==> src/rtl/mcu_n_if.sv <==
// Control bus between the button/player side and the mcu_n sequencer.
//   play_pause, next, prev, song_done : one-cycle event pulses into the sequencer
//   mode                               : play mode, sampled when an event is processed
//   play, reset_play, song             : registered sequencer outputs
// master = event source / observer, slave = sequencer.
interface mcu_n_if #(
  parameter int unsigned SONG_BITS = 2
);
  logic                 play_pause;
  logic                 next;
  logic                 prev;
  logic [1:0]           mode;
  logic                 song_done;
  logic                 play;
  logic                 reset_play;
  logic [SONG_BITS-1:0] song;

  modport master (
    output play_pause, next, prev, mode, song_done,
    input  play, reset_play, song
  );

  modport slave (
    input  play_pause, next, prev, mode, song_done,
    output play, reset_play, song
  );
endinterface

==> src/rtl/mcu_n.sv <==
// Playback sequencer over SONGS tracks with sequential, repeat-one, play-once
// and LFSR shuffle modes.
//   clk   : system clock
//   reset : synchronous active-high reset
//   bus   : mcu_n_if.slave (event pulses + mode in; play, reset_play, song out)
module mcu_n #(
  parameter int unsigned SONGS     = 4,
  parameter int unsigned SONG_BITS = 2,
  parameter logic [7:0]  LFSR_SEED = 8'hA5
) (
  input  logic   clk,
  input  logic   reset,
  mcu_n_if.slave bus
);

  // One extra bit so SONGS itself is representable when SONGS == 2^SONG_BITS.
  localparam int unsigned        SW      = SONG_BITS + 1;
  localparam logic [SW-1:0]      SONGS_W = SW'(SONGS);
  localparam logic [SW-1:0]      LAST_W  = SW'(SONGS - 1);
  localparam logic [7:0]         SEED    = (LFSR_SEED == 8'h00) ? 8'h01 : LFSR_SEED;

  typedef enum logic {PAUSE = 1'b0, PLAY = 1'b1} state_t;

  state_t               state_q, state_d;
  logic [SONG_BITS-1:0] song_q, song_d;
  logic                 rp_q, rp_d;
  logic [7:0]           lfsr_q, lfsr_d;

  logic [SW-1:0]        song_w, r_raw, r_fold;
  logic [SONG_BITS-1:0] song_inc, song_dec, shuf_idx;
  logic                 lfsr_fb;

  // Track index arithmetic: wrap-around neighbours and shuffle pick.
  always_comb begin
    song_w   = SW'(song_q);
    song_inc = (song_w == LAST_W) ? '0 : SONG_BITS'(song_w + SW'(1));
    song_dec = (song_q == '0) ? SONG_BITS'(LAST_W) : song_q - SONG_BITS'(1);
    r_raw    = SW'(lfsr_q[SONG_BITS-1:0]);
    // A single fold suffices because SONGS > 2^(SONG_BITS-1).
    r_fold   = (r_raw >= SONGS_W) ? r_raw - SONGS_W : r_raw;
    // Never pick the current track, so shuffle always changes song.
    shuf_idx = (r_fold == song_w) ? song_inc : SONG_BITS'(r_fold);
  end

  // x^8+x^6+x^5+x^4+1 Fibonacci feedback into bit 0.
  assign lfsr_fb = lfsr_q[7] ^ lfsr_q[5] ^ lfsr_q[4] ^ lfsr_q[3];

  // Next state: one event per cycle, next > prev > song_done > play_pause.
  always_comb begin
    state_d = state_q;
    song_d  = song_q;
    rp_d    = 1'b0;
    lfsr_d  = {lfsr_q[6:0], lfsr_fb};

    if (bus.next) begin
      song_d = (bus.mode == 2'b11) ? shuf_idx : song_inc;
      rp_d   = 1'b1;
    end else if (bus.prev) begin
      song_d = song_dec;
      rp_d   = 1'b1;
    end else if (bus.song_done && state_q == PLAY) begin
      rp_d = 1'b1;
      case (bus.mode)
        2'b00: song_d = song_inc;
        2'b01: song_d = song_q;
        2'b10: begin
          if (song_w == LAST_W) begin
            song_d  = '0;
            state_d = PAUSE;
          end else begin
            song_d = song_inc;
          end
        end
        default: song_d = shuf_idx;
      endcase
    end else if (bus.play_pause) begin
      state_d = (state_q == PLAY) ? PAUSE : PLAY;
    end
  end

  // State, index, pulse and LFSR registers.
  always_ff @(posedge clk) begin
    if (reset) begin
      state_q <= PAUSE;
      song_q  <= '0;
      rp_q    <= 1'b1;
      lfsr_q  <= SEED;
    end else begin
      state_q <= state_d;
      song_q  <= song_d;
      rp_q    <= rp_d;
      lfsr_q  <= lfsr_d;
    end
  end

  assign bus.play       = (state_q == PLAY);
  assign bus.reset_play = rp_q;
  assign bus.song       = song_q;

endmodule

==> src/flat_wrapper.sv <==
// flat-port wrapper written by rule: the top's interface ports become plain ports
module mcu_n_flat 
#(
  parameter int unsigned SONGS     = 4,
  parameter int unsigned SONG_BITS = 2,
  parameter logic [7:0]  LFSR_SEED = 8'hA5
)
  (clk, reset, bus_play_pause, bus_next, bus_prev, bus_mode, bus_song_done, bus_play, bus_reset_play, bus_song);
  mcu_n_if #(.SONG_BITS(SONG_BITS)) bus_i ();
  input  logic clk;
  input  logic reset;
  input wire logic [$bits(bus_i.play_pause)-1:0] bus_play_pause;
  input wire logic [$bits(bus_i.next)-1:0] bus_next;
  input wire logic [$bits(bus_i.prev)-1:0] bus_prev;
  input wire logic [$bits(bus_i.mode)-1:0] bus_mode;
  input wire logic [$bits(bus_i.song_done)-1:0] bus_song_done;
  output wire logic [$bits(bus_i.play)-1:0] bus_play;
  output wire logic [$bits(bus_i.reset_play)-1:0] bus_reset_play;
  output wire logic [$bits(bus_i.song)-1:0] bus_song;
  assign bus_i.play_pause = bus_play_pause;
  assign bus_i.next = bus_next;
  assign bus_i.prev = bus_prev;
  assign bus_i.mode = bus_mode;
  assign bus_i.song_done = bus_song_done;
  assign bus_play = bus_i.play;
  assign bus_reset_play = bus_i.reset_play;
  assign bus_song = bus_i.song;
  mcu_n #(.SONGS(SONGS), .SONG_BITS(SONG_BITS), .LFSR_SEED(LFSR_SEED)) u_core (.clk(clk), .reset(reset), .bus(bus_i));
endmodule
==> config.mk <==
export PLATFORM = ihp-sg13g2
export DESIGN_NAME = mcu_n_flat
export DESIGN_NICKNAME = d
export VERILOG_FILES = /design/src/rtl/mcu_n_if.sv /design/src/rtl/mcu_n.sv /design/src/flat_wrapper.sv
export SDC_FILE = /design/constraint.sdc
export NUM_CORES = 1
export LEC_CHECK = 0
export ABC_AREA = 0
export BUFFER_PORTS_ARGS = -buffer_cell sg13g2_buf_2
export CAP_MARGIN = 20
export CELL_PAD_IN_SITES_DETAIL_PLACEMENT = 0
export CELL_PAD_IN_SITES_GLOBAL_PLACEMENT = 1
export CORE_AREA = 24 24 87 90
export CTS_BUF_LIST = sg13g2_buf_8
export CTS_CLUSTER_SIZE = 7
export DETAILED_ROUTE_END_ITERATION = 6
export DIE_AREA = 0 0 111 114
export PLACE_DENSITY = 0.6
export SETUP_SLACK_MARGIN = 0.3
export SLEW_MARGIN = 0
export SYNTH_ARGS = -nofsm -noshare
export SYNTH_HDL_FRONTEND = slang
export SYNTH_SLANG_ARGS = --single-unit
==> constraint.sdc <==
create_clock -name clk -period 1.2 [get_ports clk]
set_clock_uncertainty 0.15 [all_clocks]
set_input_delay 0.12 -clock clk [delete_from_list [all_inputs] [get_ports clk]]
set_output_delay 0.12 -clock clk [all_outputs]
set_load 0.05 [all_outputs]
* Yosys cells after proc, flatten, opt, wreduce, memory -nomap -nowiden
Index checks and enable logic that the tools add are counted.
** Storage, ports and cells
- Bits in registers :: 12
- Input bits :: 8
- Word-level logic and storage cells :: 42
** Operators by class
- Add/subtract/negate cells :: 2
- Equality and inequality tests :: 8
- Multiplexer cells :: 15
- Bitwise gates (word level) :: 5
- Reductions and logical operators :: 8
** Operators by type and width (number)
- $mux W2 :: 8
- $eq A2 B2 Y1 const B :: 3
- $mux W1 :: 6
- $pmux W2 S3 :: 1
- $reduce_and A5 Y1 :: 1
- $logic_not A2 Y1 :: 2
- $ne A2 B2 Y1 const B :: 2
- $ne A3 B3 Y1 const B :: 1
- $reduce_bool A3 Y1 :: 1
- $reduce_or A3 Y1 :: 1
- $xor A1 B1 Y1 :: 3
- $add A2 B1 Y2 const B :: 1
- $eq A2 B1 Y1 const B :: 1
- $eq A2 B2 Y1 :: 1
- $not A1 Y1 :: 2
- $reduce_and A2 Y1 :: 1
- $reduce_bool A2 Y1 :: 1
- $sub A2 B1 Y2 const B :: 1
- $logic_and A1 B1 Y1 :: 1

* Depth between registers and ports, before layout
Gate-level depths: netlist (run 1).
- Depth in word-level cells :: 7
- Gate-level depth with buffers :: 5
- Depth with buffers taken out :: 5

* Worst setup path before layout (run 1)
OpenSTA, ideal clock, no wires.
- Path type :: register -> register
- Start :: reg u_core.song_q[1] (netlist: u_core.bus.song[1])
- End :: reg u_core.song_q[0] (netlist: u_core.bus.song[0])
- Setup time :: 124 ps
- Data arrival time :: 874 ps
- Path slack :: 52 ps
- Stages on the path, launching flop included :: 6
- Path buffers :: 0
- Clock period less this slack :: 1148 ps
- Cell sequence :: dfrbpq_1 > nand2b_2 > a221oi_1 > a21oi_1 > nand2b_1 > a21oi_2
** Between the ends
- Cells in the longest elaborated chain, start to end :: 7
- Elaborated cells between the ends (all ways) :: 12
** RTL lines
- start: declaration :: RTL line mcu_n.sv:25 : logic [SONG_BITS-1:0] song_q, song_d;
- start signal: assignment :: RTL line mcu_n.sv:90 : song_q <= song_d;
- $eq A2 B2 Y1 :: RTL line mcu_n.sv:36, mcu_n.sv:67
- $mux W2 :: RTL line mcu_n.sv:36 : song_inc = (song_w == LAST_W) ? '0 : SONG_BITS'(song_w + SW'(1));
- $mux W2 (on tied branches) :: RTL line mcu_n.sv:42, mcu_n.sv:67
- $pmux W2 S3 :: RTL line mcu_n.sv:63 : case (bus.mode)
- $mux W2 :: RTL line mcu_n.sv:61 : end else if (bus.song_done && state_q == PLAY) begin
- $mux W2 :: RTL line mcu_n.sv:58 : end else if (bus.prev) begin
- $mux W2 (*) :: RTL line mcu_n.sv:55 : if (bus.next) begin
Mark *: on every way between the ends. The rest lies on a longest branch, timed or not. The select of a mux whose other input is x is not followed.
A chain may end at the register's enable or synchronous reset.

* Worst setup path in the final report (run 1)
Ends and elaborated chain as after synthesis.

==> results.py, run 1 <==
metrics = {
    "synthesis": {
        "syn_inst": 72,
        "yosysTopAreaCell": "dfrbpq_1",
        "post-synth-top-count-cell": "dfrbpq_1",
        "ys.flop_type": "dfrbpq_1",
        "synth_warnings": 1,
        "synth_seq_cells": 12,
        "synthTopCellsByCount": "dfrbpq_1 (12), nand2b_1 (8), nor2b_1 (8), a21oi_1 (6)",
        "synth_top_cells_by_area": "dfrbpq_1 (51%), nand2b_1 (6.3%), nor2b_1 (6.3%)",
        "ys_seq_area_share_pct": 50.9,
        "netlist.area_leader.share_pct": 50.9,
        "synth_cell_types": 23,
        "synth.avg_cell_area_sq_um": 16.0,
        "synth_area_sq_um": 1150,
    },
    "floorplan": {
        "ioPinCount": 12,
        "die_x_um": 111,
        "taps": 0,
        "row_count": 16,
        "core_sq_um": 3800,
        "die_y_um": 114,
        "dieArea_sq_um": 12700,
        "initial_core_util_pct": 30.3,
    },
    "final_layout": {
        "synthToLayoutAreaGrowth_pct": 30.7,
        "insertedDiodeCount": 0,
        "num-fill-cells": 250,
        "drive_gt1_share_pct": 25.5,
        "nets": 115,
        "stdcell_count": 106,
        "final_util_pct": 39.6,
    },
    "critical_path": {
        "cp.required_ps": 1060,
        "worstPathMaxFanout": 6,
        "endpoint_kind": "flop",
        "reg2reg_depth": 5,
        "crit_start": "u_core.bus.song[1]",
        "reg2reg_from": "u_core.bus.song[1]",
        "start_kind": "flop",
        "crit_type": "reg -> reg",
        "crit_arrival_ps": 860,
    },
    "clock_tree": {
        "cts.clk_slew.worst_paths_ps": 30,
        "postCtsHoldBufs": 0,
        "tritoncts": "done",
        "cts_max_path_buffers": 2,
        "cts-buffers-inserted": 3,
        "cts_max_level": 1,
        "cts_sinks": 12,
        "clk_latency_ps": 130,
        "root_buffer": "buf_8",
    },
    "timing": {
        "hold_viol": 0,
        "setup_viol": 0,
        "max_freq_mhz": 991,
        "fin_ws_ps": 191,
        "finalSetupTns_ps": 0,
        "drv_fanout": 0,
        "min_period_over_period_pct": 84.1,
        "tightest_slew_ps": 170,
        "fin_crit_ps": 1010,
        "grt_setup_unrepaired": "yes",
        "finalMaxSlewViolations": 0,
        "timing.hold.ws_ps": 14.7,
        "max_slew_margin_pct": 93.2,
    },
    "pwr": {
        "p_per_area_nw_per_um2": 680,
        "power_frac_seq_pct": 57.9,
        "clock_power_share_pct": 27.7,
        "netSwitchingFraction_pct": 18.9,
        "p_sw_w": 0.000194,
        "p_leak_nw": 150,
        "cellInternalPower_w": 0.000831,
        "combPwrFrac_pct": 14.4,
        "peakVddDrop_uv": 3130,
    },
    "routing": {
        "via_per_inst": 4.97,
        "wl_metal4_um": 0,
        "wl_um": 2090,
        "drtIter0Drc": 37,
        "wirelength_metal2_um": 1160,
        "wl_per_cell_um": 19.7,
        "metal3_length_um": 931,
        "antenna_left": 0,
        "vias": 527,
        "drc": 0,
        "drtPass1Iterations": 3,
    },
    "min_path": {
        "min-delay-start": "reset",
        "worstHoldPathType": "in -> reg",
        "hold_depth": 2,
    },
    "place": {
        "place_ws_ps": 136,
        "dp.cells": 95,
        "place_congestion": 0.490,
        "hpwl_um": 1590,
        "portBuffers": 11,
    },
    "global_routing": {
        "grt_pass1_wl_um": 3460,
        "grt_pass1_vias": 562,
        "grt_max_degree": 9,
        "antenna_found_initial": 0,
        "grt_overflow_total": 0,
        "grt_util_all_layers_pct": 2.56,
    },
    "flow_run": {
        "max_cap_viol_count": 0,
    },
    "status": {
        "status": "completed",
    },
}
[power groups by stage]
| stage | Clock, W | Sequential, W | Combinational (W) |
|---|---|---|---|
| floorplan | 0 | 0.000607 | 0.0000750 |
| global placement | 0 | 0.000598 | 0.000125 |
| detailed placement | 0 | 0.000600 | 0.000123 |
| CTS | 0.000294 | 0.000595 | 0.000130 |
| global route | 0.000314 | 0.000598 | 0.000163 |
| finish | 0.000284 | 0.000594 | 0.000148 |
[state kept, by name, summed over array words and instances (netlist names)]
signal,flops
u_core.lfsr_q,8
u_core.bus.song,2
u_core.bus.play,1
u_core.bus.reset_play,1
[layer usage]
layer,up-vias,GRT usage [%],part of all wire [%]
Metal1,307,-,-
Metal4,0,0,0
Metal3,0,4.40,45
Metal2,220,6.02,55
Metal5,-,0,0
[stage by stage]
step	power, W	cell area [sq um]
after floorplan	0.000682	1240
after global placement	0.000724	1350
after detailed placement	0.000723	1350
after CTS	0.00102	1450
after global routing	0.00108	1510
final	0.00103	1510
[path summary, 6_finish.rpt]
path	end	slack, ps
max reg2reg	u_core.bus.song[0]	190
max	u_core.bus.song[0]	190
min reg2reg	u_core.lfsr_q[3]	110
min	u_core.bus.song[0]	10
[layout by cell type, fill, tap and decap left out]
master	instances
nand2b_1	8
and2_1	2
dfrbpq_1	8
and3_1	1
o21ai_1	4
nor3_2	2
nor3_1	1
a221oi_1	1
xnor2_1	1
nand2b_2	1
a21oi_1	5
nor2_1	4
nand3b_1	1
buf_2	12
a21oi_2	2
buf_1	8
buf_8	3
tiehi	12
inv_1	5
nor2b_1	5
a22oi_1	3
nand4_1	1
nor2b_2	3
dfrbpq_2	4
or3_1	1
or2_1	4
nand2_1	2
xor2_1	2
[layout make-up]
| class | count | area (sq um) | share of cell area [%] |
|---|---|---|---|
| multi-input combinational | 54 | 561 | 37.2 |
| tie | 12 | 87.1 | 5.78 |
| timing repair buffer | 20 | 167 | 11.1 |
| clock inverter | 1 | 5.44 | 0.361 |
| clock buffer | 3 | 70.8 | 4.69 |
| sequential | 12 | 595 | 39.5 |
| inverter | 4 | 21.8 | 1.44 |
[repair_timing]
item / in CTS / in global routing
pin swaps: 2 / 9
endpoints found under the setup margin: 2 / 3
gates resized for setup: 2 / 6
setup buffers: 2 / 5
[worst max-delay path, cell delays in order, from the launching register on]
cell,delay (ps)
dfrbpq_2,200
nand2b_2,100
a221oi_1,170
a21oi_1,100
nand2b_1,110
a21oi_2,60
[kinds of logic (layout without fill, tap and decap cells)]
family	Yosys count	in the layout	share of synthesized area, %
buffers and inverters	5	28	2.52
AO/OA/AOI/OAI	15	15	13.2
other	1	12	0.629
flip-flops	12	12	50.9
AND/OR/NAND/NOR	36	36	28.9
XOR/XNOR	3	3	3.77
(Power assumes the default switching activity.)
==> run 2: changes to the inputs <==
--- a/config.mk
+++ b/config.mk
@@ -15,7 +15,7 @@
 export CTS_CLUSTER_SIZE = 7
 export DETAILED_ROUTE_END_ITERATION = 6
 export DIE_AREA = 0 0 111 114
-export PLACE_DENSITY = 0.6
+export PLACE_DENSITY = 0.63
 export SETUP_SLACK_MARGIN = 0.3
 export SLEW_MARGIN = 0
 export SYNTH_ARGS = -nofsm -noshare
==> constraint.sdc (replaced) <==
create_clock -name clk -period 0.8 [get_ports clk]
set_clock_uncertainty 0.15 [all_clocks]
set_input_delay 0.08 -clock clk [delete_from_list [all_inputs] [get_ports clk]]
set_output_delay 0.08 -clock clk [all_outputs]
set_load 0.05 [all_outputs]
==> results.py, run 2 (same netlist as run 1, synthesis figures left out) <==
metrics = {
    "status": {
        "status": "finished, violations left",
        "failed_checks": "hold timing, setup timing",
    },
    "critical_path": {
        "worstPathBufferInverterCount": 1,
        "reg2reg_depth": 6,
        "r2r_slack_ps": -240,
        "slowest_stage": "dfrbpq_2",
        "r2r_end": "u_core.bus.song[0]",
        "crit_type": "reg -> reg",
        "critical-path-top-delay-family": "compound AO/OA/AOI/OAI gates",
        "start_kind": "flop",
        "crit_arrival_ps": 900,
        "worst_path_largest_cell_delay_ps": 200,
        "reg2reg_from": "u_core.bus.song[1]",
        "worstPathMaxFanout": 5,
        "endpoint_kind": "flop",
        "path_cells": "nand2b_2 -> a221oi_1 -> buf_1 -> a21oi_1 -> nand2b_1 -> a21oi_2",
        "cp.required_ps": 660,
    },
    "final_layout": {
        "nets": 135,
        "stdcell_count": 126,
        "final_common_cell": "buf_1",
        "insertedDiodeCount": 0,
        "regMostFlops": "u_core.lfsr_q",
        "design_area_sq_um": 1910,
        "drive_gt1_share_pct": 34.1,
        "synthToLayoutAreaGrowth_pct": 65.6,
        "mostFrequentLayoutCells": "buf_1 (18), buf_2 (12), tiehi (12)",
        "num-fill-cells": 238,
        "largest_register_ffs": 8,
    },
    "place": {
        "hpwl_um": 1680,
        "portBuffers": 11,
        "place_ws_ps": -210,
        "place_area_sq_um": 1490,
        "place_congestion": 0.493,
        "dp.cells": 113,
    },
    "routing": {
        "via_per_inst": 4.90,
        "drtPass1Iterations": 4,
        "antenna_left": 0,
        "drc": 0,
        "vias": 617,
        "wl_um": 2370,
        "drtIter0Drc": 17,
        "wl_per_cell_um": 18.8,
    },
    "timing": {
        "finalMaxSlewViolations": 0,
        "grt_setup_unrepaired": "yes",
        "max_slew_margin_pct": 93.0,
        "setup_viol": 5,
        "drv_fanout": 0,
        "hold_viol": 2,
        "timing.hold.ws_ps": -28.7,
        "tightest_slew_ps": 176,
        "min_period_over_period_pct": 131,
        "fin_crit_ps": 1040,
        "fin_ws_ps": -245,
        "max_freq_mhz": 957,
    },
    "clock_tree": {
        "tritoncts": "done",
        "cts_max_path_buffers": 2,
        "cts_sinks": 12,
        "root_buffer": "buf_8",
        "cts-buffers-inserted": 3,
        "cts_max_level": 1,
        "cts.clk_slew.worst_paths_ps": 30,
        "clk_latency_ps": 130,
    },
    "global_routing": {
        "grt_overflow_total": 0,
        "grt_pass1_wl_um": 3630,
        "grt_util_all_layers_pct": 2.63,
        "grt_pass1_vias": 609,
        "antenna_found_initial": 0,
        "grt_max_degree": 9,
    },
    "floorplan": {
        "row_count": 16,
        "die_y_um": 114,
        "ioPinCount": 12,
        "die_x_um": 111,
        "dieArea_sq_um": 12700,
        "taps": 0,
        "initial_core_util_pct": 30.3,
        "core_sq_um": 3800,
    },
    "pwr": {
        "p_leak_nw": 132,
        "p_per_area_nw_per_um2": 890,
        "peakVddDrop_uv": 4600,
    },
    "min_path": {
        "hold_depth": 2,
        "min-delay-start": "reset",
        "worstHoldPathType": "in -> reg",
        "whs_endpoint": "u_core.bus.song[0]",
    },
    "flow_run": {
        "max_cap_viol_count": 0,
    },
}
==> run 2: routing by layer <==
metal,part of all wire [%],GRT usage (%),vias up,routed length (um)
Metal1,-,-,349,-
Metal2,59,7.06,262,1410
Metal3,40,3.89,6,951
Metal4,0.38,0,0,9
Metal5,0,0,-,0
==> run 2: cell type report <==
cell class              instances  area [sq um]  share of cell area (%)
inverters                       4          27.2                    1.42
clock buffers                   3          70.8                    3.70
flip-flops and latches         12           606                    31.7
tie cells                      12          87.1                    4.56
repair buffers                 40           562                    29.4
clock inverters                 1          5.44                   0.285
multi-input cells              54           552                    28.9
==> run 2: worst max-delay path by stage <==
stage,end,cells past startpoint,start
after floorplan,u_core.bus.song[0],5,u_core.bus.song[1]
after global placement,u_core.bus.song[0],5,u_core.bus.song[1]
after detailed placement,u_core.bus.song[0],5,u_core.lfsr_q[1]
after CTS,u_core.bus.song[0],5,u_core.bus.song[1]
after global routing,u_core.bus.play,6,u_core.bus.song[1]
final,u_core.bus.song[0],6,u_core.bus.song[1]
==> run 2: stage by stage <==
step                      TNS (ps)  utilization [%]  hold WS [ps]  power, W
after detailed placement      -541             39.1           106   0.00112
after global routing         -1040             50.2         -9.64   0.00178
after global placement        -503             39.1           104   0.00112
after CTS                     -685             45.8         -23.6   0.00162
final                         -805             50.2         -28.7   0.00170
after floorplan               -551                -          46.5   0.00103
==> run 2: what timing repair did <==
action,in CTS,in global routing
gates resized for setup,21,15
endpoints found under the hold margin,1,1
pin swaps,7,5
setup buffers,5,4
endpoints found under the setup margin,16,16
==> run 2: power by group <==
part	internal, W	total, W	switching [W]
clock	0.000280	0.000424	0.000144
combinational	0.000234	0.000379	0.000145
sequential	0.000867	0.000897	0.0000304
total	0.00138	0.00170	0.000319
==> run 3: changes to the inputs <==
--- a/config.mk
+++ b/config.mk
@@ -15,7 +15,7 @@
 export CTS_CLUSTER_SIZE = 7
 export DETAILED_ROUTE_END_ITERATION = 6
 export DIE_AREA = 0 0 111 114
-export PLACE_DENSITY = 0.63
+export PLACE_DENSITY = 0.6
 export SETUP_SLACK_MARGIN = 0.3
 export SLEW_MARGIN = 0
 export SYNTH_ARGS = -nofsm -noshare
==> constraint.sdc (replaced) <==
create_clock -name clk -period 1.25 [get_ports clk]
set_clock_uncertainty 0.15 [all_clocks]
set_input_delay 0.125 -clock clk [delete_from_list [all_inputs] [get_ports clk]]
set_output_delay 0.125 -clock clk [all_outputs]
set_load 0.05 [all_outputs]
==> results.py, run 3 (same netlist as run 1, synthesis figures left out) <==
metrics = {
    "status": {
        "status": "completed",
    },
    "routing": {
        "drtPass1Iterations": 2,
        "drc": 0,
        "metal3_length_um": 935,
        "wl_per_cell_um": 20.5,
        "drtIter0Drc": 43,
        "via_per_inst": 5.19,
        "antenna_left": 0,
        "wirelength_metal2_um": 1270,
        "vias": 560,
        "wl_metal4_um": 12,
        "wl_um": 2220,
    },
    "clock_tree": {
        "clk_latency_ps": 130,
        "root_buffer": "buf_8",
        "tritoncts": "done",
        "cts-buffers-inserted": 3,
        "cts_max_path_buffers": 2,
        "cts_sinks": 12,
        "cts.clk_slew.worst_paths_ps": 30,
        "cts_max_level": 1,
    },
    "place": {
        "hpwl_um": 1580,
        "place_congestion": 0.491,
        "portBuffers": 11,
        "place_area_sq_um": 1350,
    },
    "global_routing": {
        "grt_pass1_vias": 577,
        "grt_overflow_total": 0,
        "grt_util_all_layers_pct": 2.54,
        "antenna_found_initial": 0,
        "grt_pass1_wl_um": 3420,
        "grt_max_degree": 9,
    },
    "floorplan": {
        "dieArea_sq_um": 12700,
        "initial_core_util_pct": 30.3,
        "core_sq_um": 3800,
        "ioPinCount": 12,
        "row_count": 16,
        "taps": 0,
        "die_x_um": 111,
        "die_y_um": 114,
    },
    "timing": {
        "finalMaxSlewViolations": 0,
        "max_freq_mhz": 936,
        "min_period_over_period_pct": 85.5,
        "timing.hold.ws_ps": 25.1,
        "tightest_slew_ps": 204,
        "finalSetupTns_ps": 0,
        "grt_setup_unrepaired": "yes",
        "hold_viol": 0,
        "max_slew_margin_pct": 91.9,
        "setup_viol": 0,
        "drv_fanout": 0,
        "fin_crit_ps": 1070,
    },
    "critical_path": {
        "worstPathMaxFanout": 6,
        "worst_path_largest_cell_delay_ps": 210,
        "crit_type": "reg -> reg",
        "cp.required_ps": 1090,
        "cpMostUsedCell": "o21ai_1",
        "slowest_stage": "dfrbpq_2",
        "crit_arrival_ps": 910,
        "start_kind": "flop",
        "worstPathBufferInverterCount": 1,
        "critical-path-top-delay-family": "compound AO/OA/AOI/OAI gates",
        "endpoint_kind": "flop",
        "path_cells": "buf_1 -> nor2b_2 -> a21oi_2 -> a22oi_1 -> o21ai_1 -> o21ai_1",
    },
    "min_path": {
        "worstHoldPathType": "in -> reg",
    },
    "final_layout": {
        "design_area_sq_um": 1530,
        "synthToLayoutAreaGrowth_pct": 32.2,
        "mostFrequentLayoutCells": "buf_2 (12), tiehi (12), buf_1 (10)",
        "drive_gt1_share_pct": 25.9,
        "nets": 117,
        "regMostFlops": "u_core.lfsr_q",
        "insertedDiodeCount": 0,
        "largest_register_ffs": 8,
        "final_util_pct": 40.1,
    },
    "flow_run": {
        "max_cap_viol_count": 0,
    },
    "pwr": {
        "p_per_area_nw_per_um2": 650,
        "p_leak_nw": 146,
        "peakVddDrop_uv": 3890,
    },
}
-- run 3: cell count changes in the layout (fill, tap and decap cells not counted), sizes merged --
cell,before,now
buf,43,25
-- run 3: what timing repair did --
action | 4_1_cts | 5_1_grt
endpoints found under the setup margin | 2 | 3
pin swaps | 5 | 6
resized for setup | 6 | 3
setup buffers | 5 | 4
hold buffers | 0 | 0
cloned | 0 | 0
-- run 3: routing by layer --
metal,track usage [%],vias to the layer above,share of wire (%)
Metal5,0,-,0
Metal2,6.56,245,57
Metal4,0,0,0.54
Metal1,-,311,-
Metal3,3.95,4,42
-- run 3: path summary, 6_finish.rpt --
path	start	depth (start not counted)	end	slack, ps
max reg2reg	u_core.bus.song[1]	6	u_core.bus.song[1]	180
max	u_core.bus.song[1]	6	u_core.bus.song[1]	180
min reg2reg	u_core.lfsr_q[2]	1	u_core.lfsr_q[3]	110
min	reset	2	u_core.bus.song[0]	30
-- run 3: metrics by stage --
step	power [W]	std cells	setup WS, ps
CTS	0.000986	104	194
global route	0.00103	108	111
floorplan	0.000655	83	207
global placement	0.000695	95	161
finish	0.000991	108	182
detailed placement	0.000693	95	150
-- run 3: power breakdown --
group | switching [W] | total (W) | internal (W)
combinational | 0.0000773 | 0.000148 | 0.0000711
clock | 0.0000938 | 0.000273 | 0.000179
sequential | 0.0000199 | 0.000570 | 0.000550
-- run 3: cell type report --
type | count | area (sq um)
repair buffers | 22 | 181
tie cells | 12 | 87.1
inverters | 4 | 21.8
clock buffers | 3 | 70.8
multi-input cells | 54 | 564
clock inverters | 1 | 5.44
fillers | 259 | 2280
flip-flops and latches | 12 | 595
